[config.mk]
export PLATFORM = asap7
export DESIGN_NAME = encrypt_scheduler
export DESIGN_NICKNAME = d
export VERILOG_FILES = /design/src/rtl/encrypt_scheduler.sv
export SDC_FILE = /design/constraint.sdc
export NUM_CORES = 1
export LEC_CHECK = 0
export ABC_AREA = 1
export BUFFER_PORTS_ARGS = -buffer_cell BUFx2_ASAP7_75t_R
export CAP_MARGIN = 5
export CORE_ASPECT_RATIO = 2
export CORE_UTILIZATION = 40
export CORNER = WC
export DETAILED_ROUTE_END_ITERATION = 12
export SLEW_MARGIN = 0
export SYNTH_ARGS = -nofsm -noshare
export SYNTH_HDL_FRONTEND = slang
export SYNTH_SLANG_ARGS = --single-unit
export TNS_END_PERCENT = 10
[constraint.sdc]
# times in ps, capacitances in fF
create_clock -name clk -period 1040 [get_ports clk]
set_input_delay 208 -clock clk [delete_from_list [all_inputs] [get_ports clk]]
set_output_delay 208 -clock clk [all_outputs]
set_load 10 [all_outputs]
[src/rtl/encrypt_scheduler.sv]
// Round-robin scheduler sharing one byte-encryption datapath between two NUL-terminated
// message requesters, with a key register that is only replaced between messages.
module encrypt_scheduler #(
    parameter int          MAX_LEN   = 64,
    parameter logic [7:0]  KEY_RESET = 8'h00
) (
    input  logic       clk,
    input  logic       reset,
    input  logic       req0_valid,
    input  logic [7:0] req0_data,
    output logic       req0_ready,
    input  logic       req1_valid,
    input  logic [7:0] req1_data,
    output logic       req1_ready,
    input  logic       key_load,
    input  logic [7:0] key_in,
    output logic       key_ready,
    output logic       out_valid,
    output logic [7:0] out_data,
    output logic       out_src,
    output logic       out_last,
    input  logic       out_ready,
    output logic       trunc
);

    localparam int LW = $clog2(MAX_LEN + 1);

    typedef enum logic [1:0] {
        IDLE   = 2'd0,
        GRANT0 = 2'd1,
        GRANT1 = 2'd2
    } state_t;

    // NUL passes through unencrypted so the end-of-message marker survives.
    function automatic logic [7:0] enc_byte(input logic [7:0] m, input logic [7:0] k);
        logic [7:0] p;
        p = {m[7], ~m[6], m[1], ~m[4], m[5], ~m[2], m[3], ~m[0]};
        return (m == 8'h00) ? 8'h00 : (k ^ p);
    endfunction

    state_t          r_state;
    logic [7:0]      r_key;
    logic            r_rr_last;
    logic [LW-1:0]   r_len;
    logic            r_out_valid;
    logic [7:0]      r_out_data;
    logic            r_out_src;
    logic            r_out_last;
    logic            r_trunc;

    logic            w_out_free;
    logic            w_req0_ready;
    logic            w_req1_ready;
    logic            w_key_ready;
    logic            w_accept;
    logic [7:0]      w_byte;
    logic [LW-1:0]   w_len_inc;
    logic            w_at_max;
    logic            w_last;

    assign w_out_free = ~r_out_valid | out_ready;
    assign w_len_inc  = r_len + {{(LW-1){1'b0}}, 1'b1};
    assign w_at_max   = (w_len_inc == LW'(MAX_LEN));

    // Handshake readies and the byte currently offered by the granted requester.
    always_comb begin
        w_req0_ready = 1'b0;
        w_req1_ready = 1'b0;
        w_key_ready  = 1'b0;
        w_accept     = 1'b0;
        w_byte       = 8'h00;
        if (reset) begin
            w_req0_ready = 1'b0;
        end else begin
            case (r_state)
                IDLE: begin
                    w_key_ready = ~r_out_valid;
                end
                GRANT0: begin
                    w_req0_ready = w_out_free;
                    w_accept     = req0_valid & w_out_free;
                    w_byte       = req0_data;
                end
                GRANT1: begin
                    w_req1_ready = w_out_free;
                    w_accept     = req1_valid & w_out_free;
                    w_byte       = req1_data;
                end
                default: begin
                    w_key_ready = 1'b0;
                end
            endcase
        end
    end

    assign w_last = (w_byte == 8'h00) | w_at_max;

    // Grant/key sequencing and the output register.
    always_ff @(posedge clk or posedge reset) begin
        if (reset) begin
            r_state     <= IDLE;
            r_key       <= KEY_RESET;
            r_rr_last   <= 1'b1;
            r_len       <= '0;
            r_out_valid <= 1'b0;
            r_out_data  <= 8'h00;
            r_out_src   <= 1'b0;
            r_out_last  <= 1'b0;
            r_trunc     <= 1'b0;
        end else begin
            r_trunc <= 1'b0;
            if (w_accept) begin
                r_out_valid <= 1'b1;
                r_out_data  <= enc_byte(w_byte, r_key);
                r_out_src   <= (r_state == GRANT1);
                r_out_last  <= w_last;
                r_len       <= w_len_inc;
                r_trunc     <= w_at_max & (w_byte != 8'h00);
            end else if (r_out_valid & out_ready) begin
                r_out_valid <= 1'b0;
            end
            case (r_state)
                IDLE: begin
                    if (key_load & w_key_ready) begin
                        r_key <= key_in;
                    end else if (req0_valid & (~req1_valid | r_rr_last)) begin
                        r_state   <= GRANT0;
                        r_rr_last <= 1'b0;
                        r_len     <= '0;
                    end else if (req1_valid) begin
                        r_state   <= GRANT1;
                        r_rr_last <= 1'b1;
                        r_len     <= '0;
                    end else begin
                        r_state <= IDLE;
                    end
                end
                GRANT0, GRANT1: begin
                    if (w_accept & w_last) begin
                        r_state <= IDLE;
                    end else begin
                        r_state <= r_state;
                    end
                end
                default: begin
                    r_state <= IDLE;
                end
            endcase
        end
    end

    assign req0_ready = w_req0_ready;
    assign req1_ready = w_req1_ready;
    assign key_ready  = w_key_ready;
    assign out_valid  = r_out_valid;
    assign out_data   = r_out_data;
    assign out_src    = r_out_src;
    assign out_last   = r_out_last;
    assign trunc      = r_trunc;

endmodule

**Word-level counts from Yosys, hierarchy flattened**

Cells that the tools add are included.

- Eq/ne operators: 5
- Reductions and logical operators: 9
- Mux-type cells: 26
- $add $sub $neg: 1
- Bitwise logic cells: 18

Operators by type and width:

| kind | number |
|---|---|
| $mux 7 | 5 |
| $mux 8 | 2 |
| $pmux 8 s2 | 1 |
| $mux 1 | 12 |
| $logic_not 8->1 | 1 |
| $mux 2 | 4 |
| $reduce_bool 8->1 | 1 |
| $xor 8x8->8 | 1 |
| $add 7x1->7 const B | 1 |
| $and 1x1->1 | 7 |
| $eq 7x7->1 const B | 1 |
| $not 1->1 | 7 |
| $ne 2x2->1 const B | 2 |
| $pmux 2 s2 | 1 |
| $reduce_and 2->1 | 2 |
| $reduce_bool 2->1 | 2 |
| $or 1x1->1 | 3 |
| $reduce_and 3->1 | 1 |
| $eq 2x1->1 const B | 1 |
| $eq 2x2->1 const B | 1 |
| $logic_not 2->1 | 1 |
| $pmux 1 s2 | 1 |
| $reduce_or 2->1 | 1 |

- Output and inout port bits: 15
- Register bits: 30
- Input port bits: 30

**Depth between registers and ports, before layout**

Gate-level depths: netlist of the first run.

- Depth after elaboration: 10
- Gate-level depth with buffers: 11

**Least setup slack after synthesis of the first run**

No wires, ideal clock.

- Path type: input port to flip-flop
- Start: input port reset
- End: register r_out_data[0] (netlist: out_data[0])
- Stages: 8
- Arrival: 541.1 ps
- Path slack: 465.9 ps
- Setup time: 33.0 ps
- Buffers on the path: 2
- Path through: INVx2 > BUFx3 > OAI21x1 > NAND2x1 > NOR2x1 > NAND2x2 > AO32x1 > BUFx3

- Cells in the longest elaborated chain, start to end: 4
- Elaborated cells on any way between the ends: 6
- Classes of those cells: 3 x mux; 2 x bitwise; 1 x reduce/logical

Ends and longest elaborated chain:

| what | line | text |
|---|---|---|
| from (decl) | 8 | `input logic reset,` |
| branches (longest 4 deep; another with $mux 8) | n/a |  |
| to (signal assigned) | 114 | `r_out_data <= enc_byte(w_byte, r_key);` |
| to (decl) | 46 | `logic [7:0] r_out_data;` |

Parallel ways; which one is timed is not known.
A chain may end at the register's enable or synchronous reset.

**Worst setup path in the final report of the first run**

- Start: input port reset
- End: output port key_ready

- Cells in the longest elaborated chain, start to end: 1

Ends and longest elaborated chain:

| what | line | text |
|---|---|---|
| $mux 1 | 72 | `if (reset) begin` |
| to (decl) | 17 | `output logic key_ready,` |

No other way between the ends.

==> out/results.ini, run 1 <==
[clock_tree]
resized_after_cts=0
ctsHtreeMaxLevel=2
worst_setup_hold_path_clk_slew_ps=29
cts_root_buf=BUFx4_ASAP7_75t_R
post-cts-setup-buffers=0
cts-root-to-sink-buffers=2
clock_latency_late_sink_ps=78
cts-buffers-inserted=5
tritoncts_num_sinks=30
postCtsHoldBufs=0
cts_tree=built

[finish]
share_of_layout_cells_above_drive_strength_1_pct=27.5
nFillCells=453
layout.nets=338
area_growth_pct=20.7
antenna_cells=0

[setup_path]
critical_path.slowest_cell=AND3x1_ASAP7_75t_R
worstSetupStartpoint=reset
worstSetupPathType=input pin to output pin
cp_data_arrival_time_ps=517
critical_path_buf_inv_count=3
crit_family=buffers and inverters
worst_setup_path_start_kind=input pin
cp_cell_sequence=BUFx2, INVx2, AND3x1, BUFx2
crit_path_frequent_cell=BUFx2_ASAP7_75t_R
r2r-start=r_state[0]
critical_path_peak_fanout=29
cp-end-kind=output pin
timing.critical_path.slowest_cell_delay_ps=96
required_ps=832

[yosys]
yosys.area.top_type_share_pct=36.6
synth-seq-area-share_pct=36.6
synth.most_common_cell=INVx1_ASAP7_75t_R
post_synthesis_cell_type_with_the_largest_combined_area=DFFASRHQNx1_ASAP7_75t_R
synthFlopType=DFFASRHQNx1_ASAP7_75t_R
ys_seq_elements=30
synth_warnings=1
syn-cell-area_um2=31.0
synth-async-reset-ratio_pct=100
syn_inst=243
yosys.cell_types.count=24
post_synth_most_frequent_cells=INVx1_ASAP7_75t_R (39), NAND2x1_ASAP7_75t_R (34), DFFASRHQNx1_ASAP7_75t_R (30), OAI21x1_ASAP7_75t_R (19), NOR2x1_ASAP7_75t_R (18)
netlist_top_cells_area=DFFASRHQNx1_ASAP7_75t_R (37%), NAND2x1_ASAP7_75t_R (9.6%), NAND3x1_ASAP7_75t_R (7.8%)
synth.avg_cell_area_um2=0.128

[detailed_routing]
drt-wirelength-per-cell_um=1.58
drt-vias-per-instance=5.48
detail_route.first_pass.iterations=2
finalWirelength_um=629
detail-route-antenna-nets=0
post_detailed_route_drc_marker_count=0
initialDrtViolationCount=43
route.vias.total=2187

[power_and_ir_drop]
clock_power_share_pct=14.7
power.sequential.fraction_pct=27.9
total_power_uw=156
internal_power_uw=78.7
p_sw_share_pct=49.3
power_frac_comb_pct=57.5
power.static_leakage_uw=0.337
vdd.ir_drop.worst_mv=0.653
p_sw_uw=76.8
power_density_nw_per_um2=4160

[placement]
finalWeightedCongestion=0.556
place_hpwl_um=496
place.port_buffers=44

[floorplan]
fp.dieH_um=14.5
top_level_ports=45
rows=45
initial_utilization_pct=41.5
die-area_um2=119
core-area_um2=74.8
die_x_um=8.23

[timing]
final_period_minus_worst_setup_slack_ps=725
tns_ps=0
layout_worst_path_cycle_share_pct=69.7
slew_headroom_pct=26.4
final_hold_violations=0
actual_transition_at_the_worst_max_transition_pin_ps=236
clock_skew_ps=4.52
grt_setup_unrepaired=false
final-max-slew-violation-count=0
setup-violations-final=0
timing_limited_maximum_frequency_mhz=1380

[worst_hold_path]
min_path_type=flip-flop to flip-flop
hp-start=out_data[4]

[grt]
gr-total-overflow=0
first_global_vias=2192
grt_usage_pct=7.02
maximum_number_of_pins_on_one_net_before_global_route_repair=30
grt_pass1_wl_mm=1.04

[flow_run]
drv.max_cap_violation_count=0

[status]
outcome=complete, no violations

[stage by stage]
step	instances	area [um2]	setup slack [ps]	utilization, %	hold WS, ps
detailed placement	391	36.5	319	48.8	102
global placement	391	36.5	327	48.8	101
floorplan	272	32.3	466	-	88.3
global route	399	37.5	305	50.1	105
finish	399	37.5	315	50.1	101
CTS	399	37.5	319	50.1	102
[metal layers]
metal,up-vias,routed length [um],GRT usage [%]
M1,869,-,-
M2,1198,225,13.8
M3,92,338,15.0
M4,28,32,1.65
M5,0,33,3.58
M6,0,0,0
M7,-,0,0
[power groups by stage]
stage	combinational, uW	clock [uW]	sequential, uW
2_1_floorplan	86.9	0	41.3
3_3_place_gp	89.6	0	44.1
3_5_place_dp	90.0	0	44.2
4_1_cts	90.3	23.3	43.6
5_1_grt	94.1	24.1	44.2
6_report	89.6	22.9	43.4
[kinds of logic (layout without fill, tap and decap cells)]
family	after synthesis	after routing	share of synthesized area, %
AO/OA/AOI/OAI	56	56	19.5
AND/OR/NAND/NOR	94	94	31.0
other	1	30	0.141
flip-flops	30	30	36.6
buffers and inverters	62	99	12.7
[state kept, by name, summed over array words and instances, names as in the netlist]
name and count:
out_data 8, out_last 1, out_src 1, out_valid 1, r_key 8, r_len 7, r_rr_last 1, r_state 2
trunc 1
[worst reg2reg max path: stages (launching register included)]
cell                     delay, ps
DFFASRHQNx1_ASAP7_75t_R        178
INVx1_ASAP7_75t_R              159
NAND2x1_ASAP7_75t_R             55
OA21x2_ASAP7_75t_R              48
NOR2x2_ASAP7_75t_R              47
INVx2_ASAP7_75t_R               60
OR3x1_ASAP7_75t_R               66
NAND2x1_ASAP7_75t_R             20
AND3x1_ASAP7_75t_R              39
[final timing paths]
check | slack, ps | cells after the start | end
min in group asynchronous | 180 | 2 | out_data[3]
worst max-delay path | 315 | 4 | key_ready
max in group asynchronous | 650 | 3 | r_rr_last
worst min-delay path | 101 | 2 | out_data[4]
worst min register to register | 101 | 2 | out_data[4]
worst max register to register | 340 | 8 | r_len[2]
[cells in the final DEF (no fill, tap or decap), drive strengths merged]
master,instances
AOI21,4
AND3,12
OR2,2
OA21,14
DFFASRHQN,30
AO21,10
TIEHI,30
AO32,8
INV,46
OR3,3
NAND2,37
AO22,1
NAND3,15
BUF,53
NOR3,1
OAI21,19
NOR2,19
AND2,5
[layout make-up]
class | count | area (um2) | area share [%]
clock buffers | 7 | 0.919 | 2.45
well taps | 90 | 2.62 | 7.00
tie cells | 30 | 1.31 | 3.50
clock inverters | 1 | 0.0729 | 0.195
repair buffers | 46 | 3.35 | 8.95
multi-input cells | 150 | 15.7 | 41.8
flip-flops and latches | 30 | 11.4 | 30.4
inverters | 45 | 2.14 | 5.72
No activity file was read; power rests on OpenSTA's default activity.
==> run 2, diff against run 1 <==
ABC_AREA = 0   (was 1)
PLACE_DENSITY = 0.66   (was default)
clock period = 634 ps   (was 1040 ps; I/O delays follow)
==> out/results.ini, run 2 <==
[status]
outcome=complete, no violations  ; unchanged

[setup_path]
cp_data_arrival_time_ps=380  ; was 517 ps
required_ps=507  ; was 832 ps
cp_cell_sequence=BUFx2, INVx2, AND3x1, BUFx2  ; unchanged
worst_setup_path_start_kind=input pin  ; unchanged
crit_family=buffers and inverters  ; unchanged
crit_path_frequent_cell=BUFx2_ASAP7_75t_R  ; unchanged
r2r-start=r_state[1]  ; was r_state[0]
critical_path.slowest_cell=AND3x1_ASAP7_75t_R  ; unchanged
critical_path_buf_inv_count=3  ; unchanged
cp-end-kind=output pin  ; unchanged
timing.critical_path.slowest_cell_delay_ps=78  ; was 96 ps
worstSetupStartpoint=reset  ; unchanged
worstSetupPathType=input pin to output pin  ; unchanged
critical_path_peak_fanout=33  ; was 29

[timing]
layout_worst_path_cycle_share_pct=79.9
timing_limited_maximum_frequency_mhz=1970
whs_ps=82.0  ; was 101 ps
setup_ws_ps=128  ; was 315 ps
clock_skew_ps=3.46  ; was 4.52 ps
actual_transition_at_the_worst_max_transition_pin_ps=173  ; was 236 ps
grt_setup_unrepaired=false  ; unchanged
tns_ps=0  ; unchanged
final_hold_violations=0  ; unchanged
slew_headroom_pct=45.8  ; was 26.4%
final_period_minus_worst_setup_slack_ps=506
setup-violations-final=0  ; unchanged
final-max-slew-violation-count=0  ; unchanged

[yosys]
synth_warnings=1  ; unchanged
synthFlopType=DFFASRHQNx1_ASAP7_75t_R  ; unchanged
synth.most_common_cell=DFFASRHQNx1_ASAP7_75t_R  ; was INVx1_ASAP7_75t_R
yosys.area.top_type_share_pct=46.5  ; was 36.6%
post_synth_most_frequent_cells=DFFASRHQNx1_ASAP7_75t_R (30), AND2x2_ASAP7_75t_R (19), INVx1_ASAP7_75t_R (19), NAND2x1_ASAP7_75t_R (13), OA21x2_ASAP7_75t_R (11)  ; was INVx1_ASAP7_75t_R (39), NAND2x1_ASAP7_75t_R (34), DFFASRHQNx1_ASAP7_75t_R (30), OAI21x1_ASAP7_75t_R (19), NOR2x1_ASAP7_75t_R (18)
syn-cell-area_um2=24.5  ; was 31.0 um2
synth-async-reset-ratio_pct=100  ; unchanged
synth.avg_cell_area_um2=0.149  ; was 0.128 um2
syn_inst=164  ; was 243
ys_seq_elements=30  ; unchanged
synth-seq-area-share_pct=46.5  ; was 36.6%
yosys.cell_types.count=28  ; was 24
netlist_top_cells_area=DFFASRHQNx1_ASAP7_75t_R (46%), AND2x2_ASAP7_75t_R (6.8%), OAI22x1_ASAP7_75t_R (4.8%)  ; was DFFASRHQNx1_ASAP7_75t_R (37%), NAND2x1_ASAP7_75t_R (9.6%), NAND3x1_ASAP7_75t_R (7.8%)
post_synthesis_cell_type_with_the_largest_combined_area=DFFASRHQNx1_ASAP7_75t_R  ; unchanged

[finish]
area_growth_pct=29.4  ; was 20.7%
layout.nets=271  ; was 338
antenna_cells=0  ; unchanged
layout.cells.most_common=BUFx2_ASAP7_75t_R  ; unchanged
final-seq-area_um2=11.4  ; unchanged
highest_count_cells_in_the_layout_ignoring_fill_and_taps=BUFx2_ASAP7_75t_R (47), DFFASRHQNx1_ASAP7_75t_R (30), TIEHIx1_ASAP7_75t_R (30), AND2x2_ASAP7_75t_R (19), INVx1_ASAP7_75t_R (19)  ; was BUFx2_ASAP7_75t_R (46), INVx1_ASAP7_75t_R (39), NAND2x1_ASAP7_75t_R (34), DFFASRHQNx1_ASAP7_75t_R (30), TIEHIx1_ASAP7_75t_R (30)
fin_area_um2=31.7  ; was 37.5 um2
multiInputGateArea_um2=11.5  ; was 15.7 um2
share_of_layout_cells_above_drive_strength_1_pct=43.3  ; was 27.5%
nFillCells=356  ; was 453

[detailed_routing]
finalWirelength_um=446  ; was 629 um
initialDrtViolationCount=45  ; was 43
route.vias.total=1686  ; was 2187
detail-route-antenna-nets=0  ; unchanged
drt-wirelength-per-cell_um=1.39  ; was 1.58 um
drt-vias-per-instance=5.27  ; was 5.48
post_detailed_route_drc_marker_count=0  ; unchanged
detail_route.first_pass.iterations=2  ; unchanged

[grt]
grt_pass1_wl_um=739  ; was 1.04 mm
first_global_vias=1626  ; was 2192
gr-total-overflow=0  ; unchanged
maximum_number_of_pins_on_one_net_before_global_route_repair=34  ; was 30
grt_usage_pct=5.92  ; was 7.02%

[floorplan]
top_level_ports=45  ; unchanged
die-area_um2=98.4  ; was 119 um2
core-area_um2=58.9  ; was 74.8 um2
initial_utilization_pct=41.6  ; was 41.5%
fp.dieH_um=13.1  ; was 14.5 um
rows=40  ; was 45
die_x_um=7.53  ; was 8.23 um

[flow_run]
drv.max_cap_violation_count=0  ; unchanged

[worst_hold_path]
min_path_type=flip-flop to flip-flop  ; unchanged
hp-start=out_data[0]  ; was out_data[4]

[clock_tree]
ctsHtreeMaxLevel=2  ; unchanged
resized_after_cts=0  ; unchanged
post-cts-setup-buffers=0  ; unchanged
cts-buffers-inserted=5  ; unchanged
clock_latency_late_sink_ps=75  ; was 78 ps
cts-root-to-sink-buffers=2  ; unchanged
cts_root_buf=BUFx4_ASAP7_75t_R  ; unchanged
postCtsHoldBufs=0  ; unchanged
worst_setup_hold_path_clk_slew_ps=28  ; was 29 ps
cts_tree=built  ; unchanged
tritoncts_num_sinks=30  ; unchanged

[placement]
finalWeightedCongestion=0.488  ; was 0.556
place_hpwl_um=369  ; was 496 um
place.port_buffers=44  ; unchanged
dpl_cell_area_um2=31.0  ; was 36.5 um2
dp_slack_ps=95.8  ; was 319 ps

[power_and_ir_drop]
power_density_nw_per_um2=7120  ; was 4160 nW/um2
power.static_leakage_uw=0.295  ; was 0.337 uW
vdd.ir_drop.worst_mv=3.85  ; was 0.653 mV

run 2: cell types whose count changed after synthesis, sizes merged, moves of 15 or more:
| cell | before | now |
|---|---|---|
| OAI21 | 19 | 4 |
| NAND2 | 37 | 14 |
| NOR2 | 19 | 0 |
| AND2 | 5 | 20 |
| NAND3 | 15 | 0 |
| INV | 45 | 21 |
run 2: worst paths after layout:
| check | cells past startpoint | slack (ps) | end |
|---|---|---|---|
| worst max-delay path | 4 | 128 | key_ready |
| worst min-delay path | 1 | 82 | out_data[0] |
| worst max register to register | 6 | 185 | r_len[3] |
| worst min register to register | 1 | 82 | out_data[0] |
| max in group asynchronous | 3 | 399 | r_rr_last |
| min in group asynchronous | 2 | 89 | out_data[2] |
run 2: worst reg2reg max path: cells and delay by family (launching register included):
kind            cells  stage delay (ps)
simple gates        3              159
flops               1              112
compound gates      1               64
xor+xnor            1               54
buf+inv             1               33
run 2: routing by layer:
| metal | vias up | wire length [um] | GRT usage, % |
|---|---|---|---|
| M3 | 86 | 237 | 12.4 |
| M7 | - | 0 | 0 |
| M6 | 0 | 0 | 0 |
| M4 | 34 | 37 | 2.65 |
| M1 | 678 | - | - |
| M5 | 0 | 23 | 2.82 |
| M2 | 888 | 148 | 11.2 |
run 2: final cells by class:
| class | count | area share, % |
|---|---|---|
| clock buffer | 6 | 2.16 |
| inverter | 21 | 2.99 |
| multi-input combinational | 105 | 36.3 |
| sequential | 30 | 35.9 |
| tap | 80 | 7.37 |
| tie | 30 | 4.14 |
| timing repair buffer | 48 | 11.1 |
run 2: kinds of logic (layout without fill, tap and decap cells):
family,Yosys count,in the layout,synth area share [%]
buf+inv,28,75,6.37
other cells,1,30,0.179
flops,30,30,46.5
compound gates,39,39,18.9
xor+xnor,12,12,7.86
simple gates,54,54,20.3
run 2: through the flow:
step / cells / power, uW / util [%]
6_report: 320 / 225 / 53.8
5_1_grt: 320 / 234 / 53.8
4_1_cts: 320 / 227 / 53.8
3_5_place_dp: 314 / 199 / 52.6
3_3_place_gp: 314 / 199 / 52.6
2_1_floorplan: 193 / 181 / -
run 2: power breakdown:
group	internal (uW)	switching (uW)
Sequential	61.4	14.1
Clock	15.2	12.9
Combinational	50.5	70.9
Total	127	98.0
